## config.mk

```make
export PLATFORM = ihp-sg13g2
export DESIGN_NAME = i2c_cmd_sequencer
export DESIGN_NICKNAME = d
export VERILOG_FILES = /design/src/rtl/i2c_cmd_sequencer.sv
export SDC_FILE = /design/constraint.sdc
export NUM_CORES = 1
export LEC_CHECK = 0
export ABC_AREA = 1
export BUFFER_PORTS_ARGS = -buffer_cell sg13g2_buf_2
export CAP_MARGIN = 15
export CORE_ASPECT_RATIO = 0.75
export CORE_MARGIN = 24
export CORE_UTILIZATION = 50
export CTS_BUF_LIST = sg13g2_buf_4 sg13g2_buf_8
export DETAILED_ROUTE_END_ITERATION = 10
export PLACE_DENSITY = 0.77
export SETUP_SLACK_MARGIN = 0.15
export SYNTH_ARGS = -nofsm -noshare
export SYNTH_HDL_FRONTEND = slang
export SYNTH_SLANG_ARGS = --single-unit
```

## constraint.sdc

```tcl
create_clock -name clk -period 1 [get_ports clk]
set_input_delay 0.1 -clock clk [delete_from_list [all_inputs] [get_ports clk]]
set_output_delay 0.1 -clock clk [all_outputs]
set_load 0.1 [all_outputs]
```

## src/rtl/i2c_cmd_sequencer.sv

```systemverilog
// Single-command I2C sequencer: accepts one write or pointer-read command, drives the
// controller, watches for a hang, resets the controller on timeout and returns a response.
module i2c_cmd_sequencer #(
  parameter int TIMEOUT_CYCLES = 4096,  // must be at least RST_CYCLES + 2
  parameter int RST_CYCLES     = 32     // must be at least 1
) (
  input  logic       clk,
  input  logic       rst,
  input  logic       cmd_valid,
  output logic       cmd_ready,
  input  logic [6:0] cmd_dev,
  input  logic       cmd_rw,
  input  logic [7:0] cmd_wdata,
  output logic       rsp_valid,
  input  logic       rsp_ready,
  output logic [7:0] rsp_rdata,
  output logic       rsp_err,
  output logic [7:0] err_count,
  output logic [6:0] ctl_addr,
  output logic [7:0] ctl_data,
  output logic       ctl_rw,
  output logic       ctl_read,
  output logic       ctl_enable,
  input  logic       ctl_ready,
  input  logic [7:0] ctl_rdata,
  output logic       ctl_rst
);

  localparam int TW = ($clog2(TIMEOUT_CYCLES) > 13) ? $clog2(TIMEOUT_CYCLES) : 13;
  localparam logic [TW-1:0] TIMEOUT_LAST = TW'(TIMEOUT_CYCLES - 1);
  localparam logic [TW-1:0] RST_LAST     = TW'(RST_CYCLES - 1);

  typedef enum logic [2:0] {
    IDLE    = 3'd0,
    LAUNCH  = 3'd1,
    BUSY    = 3'd2,
    RECOVER = 3'd3,
    RESP    = 3'd4
  } state_t;

  state_t        state_reg, state_next;
  logic [TW-1:0] timer_reg, timer_next;
  logic [6:0]    addr_reg, addr_next;
  logic [7:0]    data_reg, data_next;
  logic          read_reg, read_next;
  logic [7:0]    rdata_reg, rdata_next;
  logic          err_reg, err_next;
  logic [7:0]    err_count_reg, err_count_next;
  logic          timed_out;

  assign timed_out = (timer_reg == TIMEOUT_LAST);

  always_ff @(posedge clk) begin
    if (!rst) begin
      state_reg     <= IDLE;
      timer_reg     <= '0;
      addr_reg      <= '0;
      data_reg      <= '0;
      read_reg      <= 1'b0;
      rdata_reg     <= '0;
      err_reg       <= 1'b0;
      err_count_reg <= '0;
    end else begin
      state_reg     <= state_next;
      timer_reg     <= timer_next;
      addr_reg      <= addr_next;
      data_reg      <= data_next;
      read_reg      <= read_next;
      rdata_reg     <= rdata_next;
      err_reg       <= err_next;
      err_count_reg <= err_count_next;
    end
  end

  always_comb begin
    state_next     = state_reg;
    timer_next     = timer_reg;
    addr_next      = addr_reg;
    data_next      = data_reg;
    read_next      = read_reg;
    rdata_next     = rdata_reg;
    err_next       = err_reg;
    err_count_next = err_count_reg;

    case (state_reg)
      IDLE: begin
        if (cmd_valid && ctl_ready) begin
          addr_next  = cmd_dev;
          data_next  = cmd_wdata;
          read_next  = cmd_rw;
          timer_next = '0;
          state_next = LAUNCH;
        end
      end

      LAUNCH: begin
        // Timeout takes priority here: the controller has not completed anything yet,
        // and entering BUSY past the last count would leave the timer unable to expire.
        if (timed_out) begin
          timer_next = '0;
          state_next = RECOVER;
        end else begin
          timer_next = timer_reg + TW'(1);
          if (!ctl_ready) begin
            state_next = BUSY;
          end
        end
      end

      BUSY: begin
        if (ctl_ready) begin
          rdata_next = read_reg ? ctl_rdata : 8'h00;
          err_next   = 1'b0;
          state_next = RESP;
        end else if (timed_out) begin
          timer_next = '0;
          state_next = RECOVER;
        end else begin
          timer_next = timer_reg + TW'(1);
        end
      end

      RECOVER: begin
        if (timer_reg == RST_LAST) begin
          rdata_next     = 8'h00;
          err_next       = 1'b1;
          err_count_next = (err_count_reg == 8'hFF) ? 8'hFF : err_count_reg + 8'd1;
          state_next     = RESP;
        end else begin
          timer_next = timer_reg + TW'(1);
        end
      end

      RESP: begin
        if (rsp_ready) begin
          state_next = IDLE;
        end
      end

      default: begin
        state_next = IDLE;
      end
    endcase
  end

  // Gated with rst so the command port stays closed for the whole reset assertion.
  assign cmd_ready  = rst && (state_reg == IDLE) && ctl_ready;
  assign ctl_enable = (state_reg == LAUNCH);
  assign ctl_rst    = (state_reg == RECOVER);
  assign rsp_valid  = (state_reg == RESP);
  assign rsp_rdata  = rdata_reg;
  assign rsp_err    = err_reg;
  assign err_count  = err_count_reg;
  assign ctl_addr   = addr_reg;
  assign ctl_data   = data_reg;
  assign ctl_read   = read_reg;
  assign ctl_rw     = 1'b0;

endmodule

```

==> run_results.csv, run 1 <==
group,metric,value,unit
outcome,status,"complete, but fails checks",
outcome,violations,"setup timing",
setup_path,r2r_cells,9,
die,io_pins,67,
sta,hold_violations,0,
clock_tree,insertion_delay,0.24,ns
setup_path,worstSetupStartpoint,"timer_reg[7]",
setup_path,cp_common_cell,"nor2_1",
clock_tree,cts.sinks,49,
routing,dr_wl_metal4,645,um
finish,area.sequential,2410,um^2
routing,firstDrtPassIters,4,
synth,synth.most_common_cell,"dfrbpq_1",
routing,ant_nets,0,
clock_tree,cts-buffers-inserted,9,
power,power.leakage,0.1661,uW
global_routing,grt_pass1_vias,2715,
routing,initialDrtViolationCount,167,
job,drv_cap,0,
setup_path,r2r-end,"rsp_rdata[2]",
synth,yosys_register_bits,49,
synth,synthCells,304,
clock_tree,cts_buffer_depth,2,
setup_path,arrival,1.32,ns
placed_design,dpl_worst_slack,-0.1776,ns
routing,dr_total_vias,2779,
die,rows,21,
setup_path,cp_cell_sequence,"nor2_1 > nand3b_1 > nor2_2 > nand3_1 > nand2_2 > buf_8 > buf_16 > o21ai_1 > nor2_1",
die,die_area,20530,um^2
finish,diodes,0,
power,pwr-share-clk,12.1,%
die,die_h,130.2,um
setup_path,reg2reg_slack,-0.23,ns
sta,period_minus_slack,1.229,ns
setup_path,required,1.09,ns
synth,synth_cell_types,26,
power,switching_share,33.59,%
routing,wl_metal3,4.782,mm
power,p_sw,2232,uW
setup_path,critPathKind,"reg2reg",
synth,synth_common_cells,"49 x dfrbpq_1, 48 x a21oi_1, 44 x inv_1",
synth,ys.flop_type,"dfrbpq_1",
routing,avgViaCountPerCell,5.293,
setup_path,slowest_delay,0.19,ns
die,tapCellCount,0,
placed_design,hpwl,8.256,mm
power,vdd_drop_max,15.22,mV
finish,drive_above_1_share,34.67,%
setup_path,worstReg2RegStart,"timer_reg[7]",
routing,metal2Wirelength,6.660,mm
finish,fillers,300,
finish,area_delta_synth_final,57.79,%
finish,largest_reg_flops,13,
routing,drt-wirelength-per-cell,23.09,um
clock_tree,cts_tree,"done",
routing,remaining_drc_errors,0,
die,core_area,8687,um^2
sta,tightest_slew,0.2795,ns
setup_path,critPathCaptureType,"flop",
global_routing,grt-ovfl-total,0,
finish,nNetsFinal,549,
setup_path,crit_fanout,8,
clock_tree,clock-root-buffer,"buf_4",
power,internal_power,4412,uW
power,cellPowerDensity,934.0,nW/um^2
die,die_x,157.7,um
finish,multi_input_area,1958,um^2
placed_design,numPortBuffers,65,
sta,finClkSkew,0.009895,ns
sta,fin_tns_setup,-5.742,ns
placed_design,routabilityCongestion,0.5324,
global_routing,antenna_found_initial,0,
sta,timing.final.crit_share,122.9,%
synth,synth_area,4509,um^2
global_routing,grt_pass1_wl,17.11,mm
sta,setup_ws,-0.2288,ns
sta,slew_headroom,88.85,%
synth,syn_avg_cell_area,14.83,um^2
clock_tree,htree_num_levels,3,
synth,synth_area_leader_cell,"dfrbpq_1",
global_routing,grt_usage,7.336,%
power,p_comb_share,41.6,%
setup_path,start_kind,"flop",
power,pwr-share-seq,46.3,%
clock_tree,path_clk_slew,0.05,ns
synth,yosysWarnings,1,
sta,rsz0062_at_grt,"true",
synth,synth_top_area_share,53.24,%
setup_path,cp-endpoint,"rsp_rdata[2]",
global_routing,grt_max_degree,9,
min_path,hold_path.class,"in2reg",
sta,drv_slew,0,
sta,setup_violations,52,
setup_path,cpMaxStageDelayCell,"dfrbpq_1",
synth,synth-seq-area-share,53.24,%
routing,wirelength,12.12,mm
synth,synthTopCellsByArea,"dfrbpq_1 53%, a21oi_1 9.7%, o21ai_1 6.6%",
die,floorplan.initialDensity,51.90,%
sta,drv_fanout,0,
sta,fmax,813.8,MHz
[stage by stage]
step	util [%]	hold slack, ns	cells	total power, uW	instance area [um^2]
5_1_grt	81.89	0.007300	525	6900	7114
2_1_floorplan	-	0.2229	352	4518	4922
3_3_place_gp	70.66	0.2748	489	5213	6138
6_report	81.89	0.03664	525	6645	7114
3_5_place_dp	70.66	0.2785	489	5274	6138
4_1_cts	79.57	0.02428	516	6477	6913
[worst max-delay path: cells and delay by family (launching register included)]
family	cells	cell delay, ns
AO/OA/AOI/OAI	1	0.06
buffers and inverters	2	0.18
flip-flops	1	0.19
AND/OR/NAND/NOR	6	0.66
[layer usage]
layer | up-vias | track usage (%) | share of wire (%)
Metal5 | - | 0 | 0.27
Metal3 | 107 | 11.04 | 39
Metal1 | 1413 | - | -
Metal4 | 4 | 0.1293 | 5.3
Metal2 | 1255 | 18.94 | 55
[cells by family after synthesis]
logic type,Yosys count,share of synthesized area [%]
buf+inv,60,8.571
other cells,2,0.3219
flops,49,53.24
simple gates,110,20.93
compound gates,81,16.30
xor+xnor,2,0.6439
[power groups by stage]
| stage | clock (uW) | sequential (uW) | combinational (uW) |
|---|---|---|---|
| 5_1_grt | 896 | 3090 | 2920 |
| 3_5_place_dp | 0 | 3100 | 2170 |
| 4_1_cts | 807 | 3060 | 2600 |
| 3_3_place_gp | 0 | 3090 | 2120 |
| 6_report | 806 | 3080 | 2760 |
| 2_1_floorplan | 0 | 3630 | 883 |
[worst min-delay path by stage]
stage	startpoint	endpoint	slack, ns	depth (start not counted)
2_1_floorplan	ctl_rdata[0]	rsp_rdata[0]	0.22	2
4_1_cts	ctl_rdata[5]	rsp_rdata[5]	0.02	3
3_3_place_gp	ctl_addr[1]	ctl_addr[1]	0.27	2
5_1_grt	ctl_rdata[0]	rsp_rdata[0]	0.007	3
3_5_place_dp	ctl_data[7]	ctl_data[7]	0.28	2
6_report	ctl_rdata[0]	rsp_rdata[0]	0.04	3
[what timing repair did]
item | 4_1_cts | 5_1_grt
gates resized for setup | 81 | 22
hold buffers | 0 | 0
pin swaps | 25 | 24
endpoints found under the setup margin | 57 | 60
cloned | 0 | 0
setup buffers | 11 | 9
[cells in the final DEF (no fill, tap or decap), types with 16 or more instances in the layout]
| cell | n |
|---|---|
| buf_2 | 69 |
| inv_1 | 47 |
| nor2_1 | 21 |
| buf_1 | 73 |
| tiehi | 49 |
| nor2_2 | 16 |
| nand2_1 | 18 |
| dfrbpq_1 | 44 |
| a21oi_1 | 34 |
| o21ai_1 | 33 |
[area by class of cell]
type                       count  share of cell area (%)
tie                           50                   5.101
sequential                    49                   33.87
clock inverter                 7                  0.5356
multi-input combinational    193                   27.52
clock buffer                   9                   1.836
timing repair buffer         169                   27.01
inverter                      48                   4.132
(Power assumes the default switching activity.)
==> run 2, diff against run 1 <==
- CELL_PAD_IN_SITES_DETAIL_PLACEMENT: unset -> 0
- CELL_PAD_IN_SITES_GLOBAL_PLACEMENT: unset -> 1
- CORE_UTILIZATION: 50 -> 38
- PLACE_DENSITY: 0.77 -> unset
- PLACE_DENSITY_LB_ADDON: unset -> 0.08
==> run_results.csv, run 2 (synthesized netlist as in run 1, its figures left out) <==
group,metric,value,unit
outcome,status,"complete, but fails checks",
outcome,violations,"setup timing",
die,floorplan.initialDensity,39.52,%
routing,firstDrtPassIters,4,
placed_design,routabilityCongestion,0.4988,
sta,timing.final.crit_share,117.6,%
global_routing,grt_pass1_wl,16.31,mm
finish,mostFrequentLayoutCell,"buf_1",
die,tapCellCount,0,
die,io_pins,67,
setup_path,arrival,1.29,ns
min_path,hold_depth,3,
die,die_h,142.3,um
setup_path,cp_num_buf_inv,2,
global_routing,antenna_found_initial,0,
setup_path,r2r_cells,10,
routing,wirelength,10.34,mm
clock_tree,clock-root-buffer,"buf_4",
setup_path,cpMaxStageDelayCell,"dfrbpq_1",
sta,hold_violations,0,
clock_tree,path_clk_slew,0.05,ns
power,vdd_drop_max,8.444,mV
clock_tree,cts_tree,"done",
placed_design,hpwl,7.992,mm
global_routing,grt_max_degree,9,
setup_path,cp_top_family,"simple AND/OR/NAND/NOR gates",
global_routing,grt-ovfl-total,0,
setup_path,reg2reg_slack,-0.18,ns
global_routing,grt_usage,5.760,%
finish,largest_reg_flops,13,
routing,maxUsedRoutingLayer,"Metal4",
setup_path,worstReg2RegStart,"timer_reg[1]",
finish,diodes,0,
sta,rsz0062_at_grt,"true",
clock_tree,hold_buffers,0,
die,die_x,173.8,um
min_path,hold_path.class,"in2reg",
sta,slew_headroom,90.93,%
routing,dr_wl_metal4,83,um
finish,drive_above_1_share,33.15,%
die,rows,24,
sta,drv_slew,0,
finish,nNetsFinal,558,
routing,avgViaCountPerCell,4.693,
finish,most-common-layout-cells,"76 x buf_1, 72 x buf_2, 49 x tiehi",
power,power.leakage,0.3129,uW
clock_tree,cts_buffer_depth,2,
sta,finClkSkew,0.006033,ns
routing,initialDrtViolationCount,114,
routing,drt-wirelength-per-cell,19.36,um
routing,remaining_drc_errors,0,
setup_path,cp_common_cell,"nor2_2",
sta,period_minus_slack,1.176,ns
placed_design,dp_cells,492,
finish,design_area,7038,um^2
clock_tree,insertion_delay,0.24,ns
job,drv_cap,0,
clock_tree,cts-buffers-inserted,9,
finish,area_delta_synth_final,56.10,%
global_routing,grt_pass1_vias,2727,
setup_path,slowest_delay,0.20,ns
sta,setup_ws,-0.1761,ns
routing,ant_nets,0,
setup_path,cp_cell_sequence,"nand2_2 > nor2_2 > and2_2 > nand3_1 > buf_2 > nor2_2 > inv_2 > nor2_2 > nand3_1 > a21oi_1",
sta,fmax,850.3,MHz
min_path,min_from,"ctl_rdata[1]",
sta,tightest_slew,0.2273,ns
die,die_area,24740,um^2
sta,setup_violations,44,
routing,wl_metal3,4.639,mm
setup_path,crit_fanout,3,
clock_tree,htree_num_levels,3,
setup_path,r2r-end,"err_count[6]",
min_path,whs_endpoint,"rsp_rdata[1]",
routing,metal2Wirelength,5.613,mm
routing,dr_total_vias,2506,
die,core_area,11410,um^2
setup_path,critPathKind,"reg2reg",
placed_design,numPortBuffers,65,
setup_path,critPathCaptureType,"flop",
sta,drv_fanout,0,
setup_path,required,1.11,ns
finish,stdcell_count,534,
placed_design,place_area,6223,um^2
clock_tree,cts.sinks,49,
power,cellPowerDensity,919.1,nW/um^2
setup_path,start_kind,"flop",
## run 2: worst min-delay path, delay by kind of cell
kind                   cells  cell delay [ns]
AO/OA/AOI/OAI              1             0.06
buffers and inverters      1             0.06
AND/OR/NAND/NOR            1             0.04
## run 2: layer usage
metal   GRT usage, %  vias up
Metal1             -     1430
Metal3         9.743       22
Metal4             0        0
Metal2         13.81     1054
Metal5             0        -
## run 2: cell type report
cell class | instances | area (um^2)
clock buffers | 9 | 130.6
clock inverters | 7 | 38.10
fillers | 645 | 4371
inverters | 48 | 281.2
multi-input cells | 193 | 1887
flip-flops and latches | 49 | 2411
tie cells | 50 | 362.9
repair buffers | 178 | 1927
## run 2: where the power goes
part | switching [uW] | total (uW) | internal (uW)
combinational | 1560 | 2610 | 1050
clock | 454 | 808 | 353
sequential | 89.0 | 3050 | 2970
## run 2: worst max path at each step
| stage | from | cells after the start | endpoint |
|---|---|---|---|
| after floorplan | state_reg[0] | 9 | timer_reg[4] |
| after global placement | state_reg[0] | 9 | err_count[2] |
| after detailed placement | timer_reg[3] | 9 | err_count[2] |
| after CTS | timer_reg[6] | 11 | timer_reg[6] |
| after global routing | timer_reg[1] | 10 | timer_reg[8] |
| final | timer_reg[1] | 10 | err_count[6] |
## run 2: repair_timing
action	4_1_cts	5_1_grt
pin swaps	25	14
endpoints found under the setup margin	57	60
setup buffers	19	7
cloned	0	0
resized for setup	52	29
## run 2: per-stage QoR
step           hold slack, ns  setup TNS [ns]  setup slack [ns]  total power [uW]  utilization (%)
6_report              0.05051          -5.114           -0.1761              6469            61.69
5_1_grt               0.02626          -9.870           -0.2895              6798            61.69
4_1_cts               0.03798          -4.985           -0.1749              6438            60.04
3_5_place_dp           0.2774          -4.272           -0.2120              5310            54.55
3_3_place_gp           0.2746          -3.743           -0.1853              5293            54.55
2_1_floorplan          0.2229          -19.56           -0.6637              4518                -
==> run 3, diff against run 2 <==
- CORE_MARGIN: 24 -> 20
- clock period: 1 -> 1.05 ns (I/O delays scaled with it)
==> run_results.csv, run 3 (synthesized netlist as in run 1, its figures left out) <==
group,metric,value,unit
global_routing,antenna_found_initial,0,
clock_tree,htree_num_levels,3,
routing,dr_total_vias,2483,
outcome,violations,"setup timing",
finish,mostFrequentLayoutCell,"buf_2",
routing,initialDrtViolationCount,93,
global_routing,grt-ovfl-total,0,
global_routing,grt_usage,6.064,%
routing,wirelength,10.06,mm
finish,area_delta_synth_final,57.34,%
die,rows,24,
finish,nNetsFinal,551,
sta,setup_ws,-0.09254,ns
clock_tree,clock-root-buffer,"buf_4",
routing,firstDrtPassIters,4,
clock_tree,path_clk_slew,0.05,ns
finish,largest_reg_flops,13,
finish,drive_above_1_share,39.47,%
sta,drv_slew,0,
sta,drv_fanout,0,
setup_path,critPathCaptureType,"flop",
clock_tree,hold_buffers,0,
sta,fmax,875.2,MHz
routing,avgViaCountPerCell,4.712,
placed_design,routabilityCongestion,0.5224,
placed_design,hpwl,7.530,mm
die,io_pins,67,
job,drv_cap,0,
setup_path,arrival,1.26,ns
global_routing,grt_pass1_wl,15.54,mm
sta,tightest_slew,0.2561,ns
setup_path,critPathKind,"reg2reg",
die,die_x,165.8,um
routing,drt-wirelength-per-cell,19.10,um
global_routing,grt_max_degree,9,
sta,setup_violations,30,
die,floorplan.initialDensity,39.67,%
sta,finClkSkew,0.007139,ns
die,tapCellCount,0,
power,power.leakage,0.3090,uW
die,die_h,134.3,um
clock_tree,cts-buffers-inserted,9,
routing,wl_metal3,4.393,mm
sta,slew_headroom,89.79,%
routing,metal2Wirelength,5.631,mm
placed_design,dp_cells,485,
power,power,6350,uW
finish,diodes,0,
finish,stdcell_count,527,
power,cellPowerDensity,895.1,nW/um^2
outcome,status,"complete, but fails checks",
global_routing,grt_pass1_vias,2604,
setup_path,crit_fanout,3,
clock_tree,cts_buffer_depth,2,
finish,most-common-layout-cells,"80 x buf_2, 64 x buf_1, 49 x tiehi",
power,vdd_drop_max,13.84,mV
clock_tree,cts.sinks,49,
die,die_area,22270,um^2
sta,period_minus_slack,1.143,ns
setup_path,start_kind,"flop",
sta,holdWs,0.04243,ns
placed_design,dpl_worst_slack,-0.1017,ns
sta,rsz0062_at_grt,"true",
clock_tree,insertion_delay,0.24,ns
die,core_area,11370,um^2
placed_design,numPortBuffers,65,
routing,dr_wl_metal4,39,um
routing,ant_nets,0,
sta,hold_violations,0,
sta,timing.final.crit_share,108.8,%
setup_path,required,1.17,ns
clock_tree,cts_tree,"done",
min_path,hold_path.class,"in2reg",
routing,remaining_drc_errors,0,
## run 3: cell types whose count changed in the layout (fill, tap and decap cells not counted), sizes merged
cell	delta
buf	-7
## run 3: cell type report
class,count,area [um^2]
Fill cell,637,4271
Sequential cell,49,2415
Multi-Input combinational cell,193,2007
Timing Repair Buffer,171,1851
Tie cell,50,362.9
Inverter,48,290.3
Clock buffer,9,130.6
Clock inverter,7,38.10
## run 3: power by group
group          internal (uW)  total (uW)  switching [uW]
combinational           1120        2660            1540
clock                    337         782             445
sequential              2830        2910            84.4
total                   4280        6350            2070
## run 3: path summary, 6_finish.rpt
check,from,to,slack [ns],depth (start not counted)
worst max-delay path,timer_reg[5],err_count[1],-0.09,11
worst max register to register,timer_reg[5],err_count[1],-0.09,11
worst min register to register,ctl_data[6],ctl_data[6],0.29,2
worst min-delay path,ctl_rdata[0],rsp_rdata[0],0.04,3
## run 3: metal layers
| layer | share of wire (%) | vias up | global-route usage [%] |
|---|---|---|---|
| Metal3 | 44 | 8 | 10.40 |
| Metal5 | 0 | - | 0 |
| Metal2 | 56 | 1053 | 14.38 |
| Metal1 | - | 1422 | - |
| Metal4 | 0.39 | 0 | 0 |
## run 3: timing repair
action                                  in CTS  in global routing
resized for setup                           73                 44
hold endpoints to repair                     0                  0
pin swaps                                   27                 41
setup buffers                                9                 17
endpoints found under the setup margin      53                 56
## run 3: critical path, stage by stage (launching register included)
cell and delay (ns):
dfrbpq_2 0.20, nor2_1 0.06, nand3_1 0.09, nor2_2 0.10, buf_2 0.09, nand2_2 0.06
nor2_2 0.09, buf_2 0.10, nand2_2 0.07, nor2_2 0.07, inv_2 0.04, a21oi_2 0.06
## run 3: per-stage QoR
stage | utilization [%] | instance area (um^2) | setup TNS [ns]
global placement | 53.69 | 6102 | -1.713
finish | 62.42 | 7094 | -1.311
CTS | 59.23 | 6731 | -1.285
global route | 62.42 | 7094 | -4.421
detailed placement | 53.69 | 6102 | -1.935
floorplan | - | 4908 | -17.87
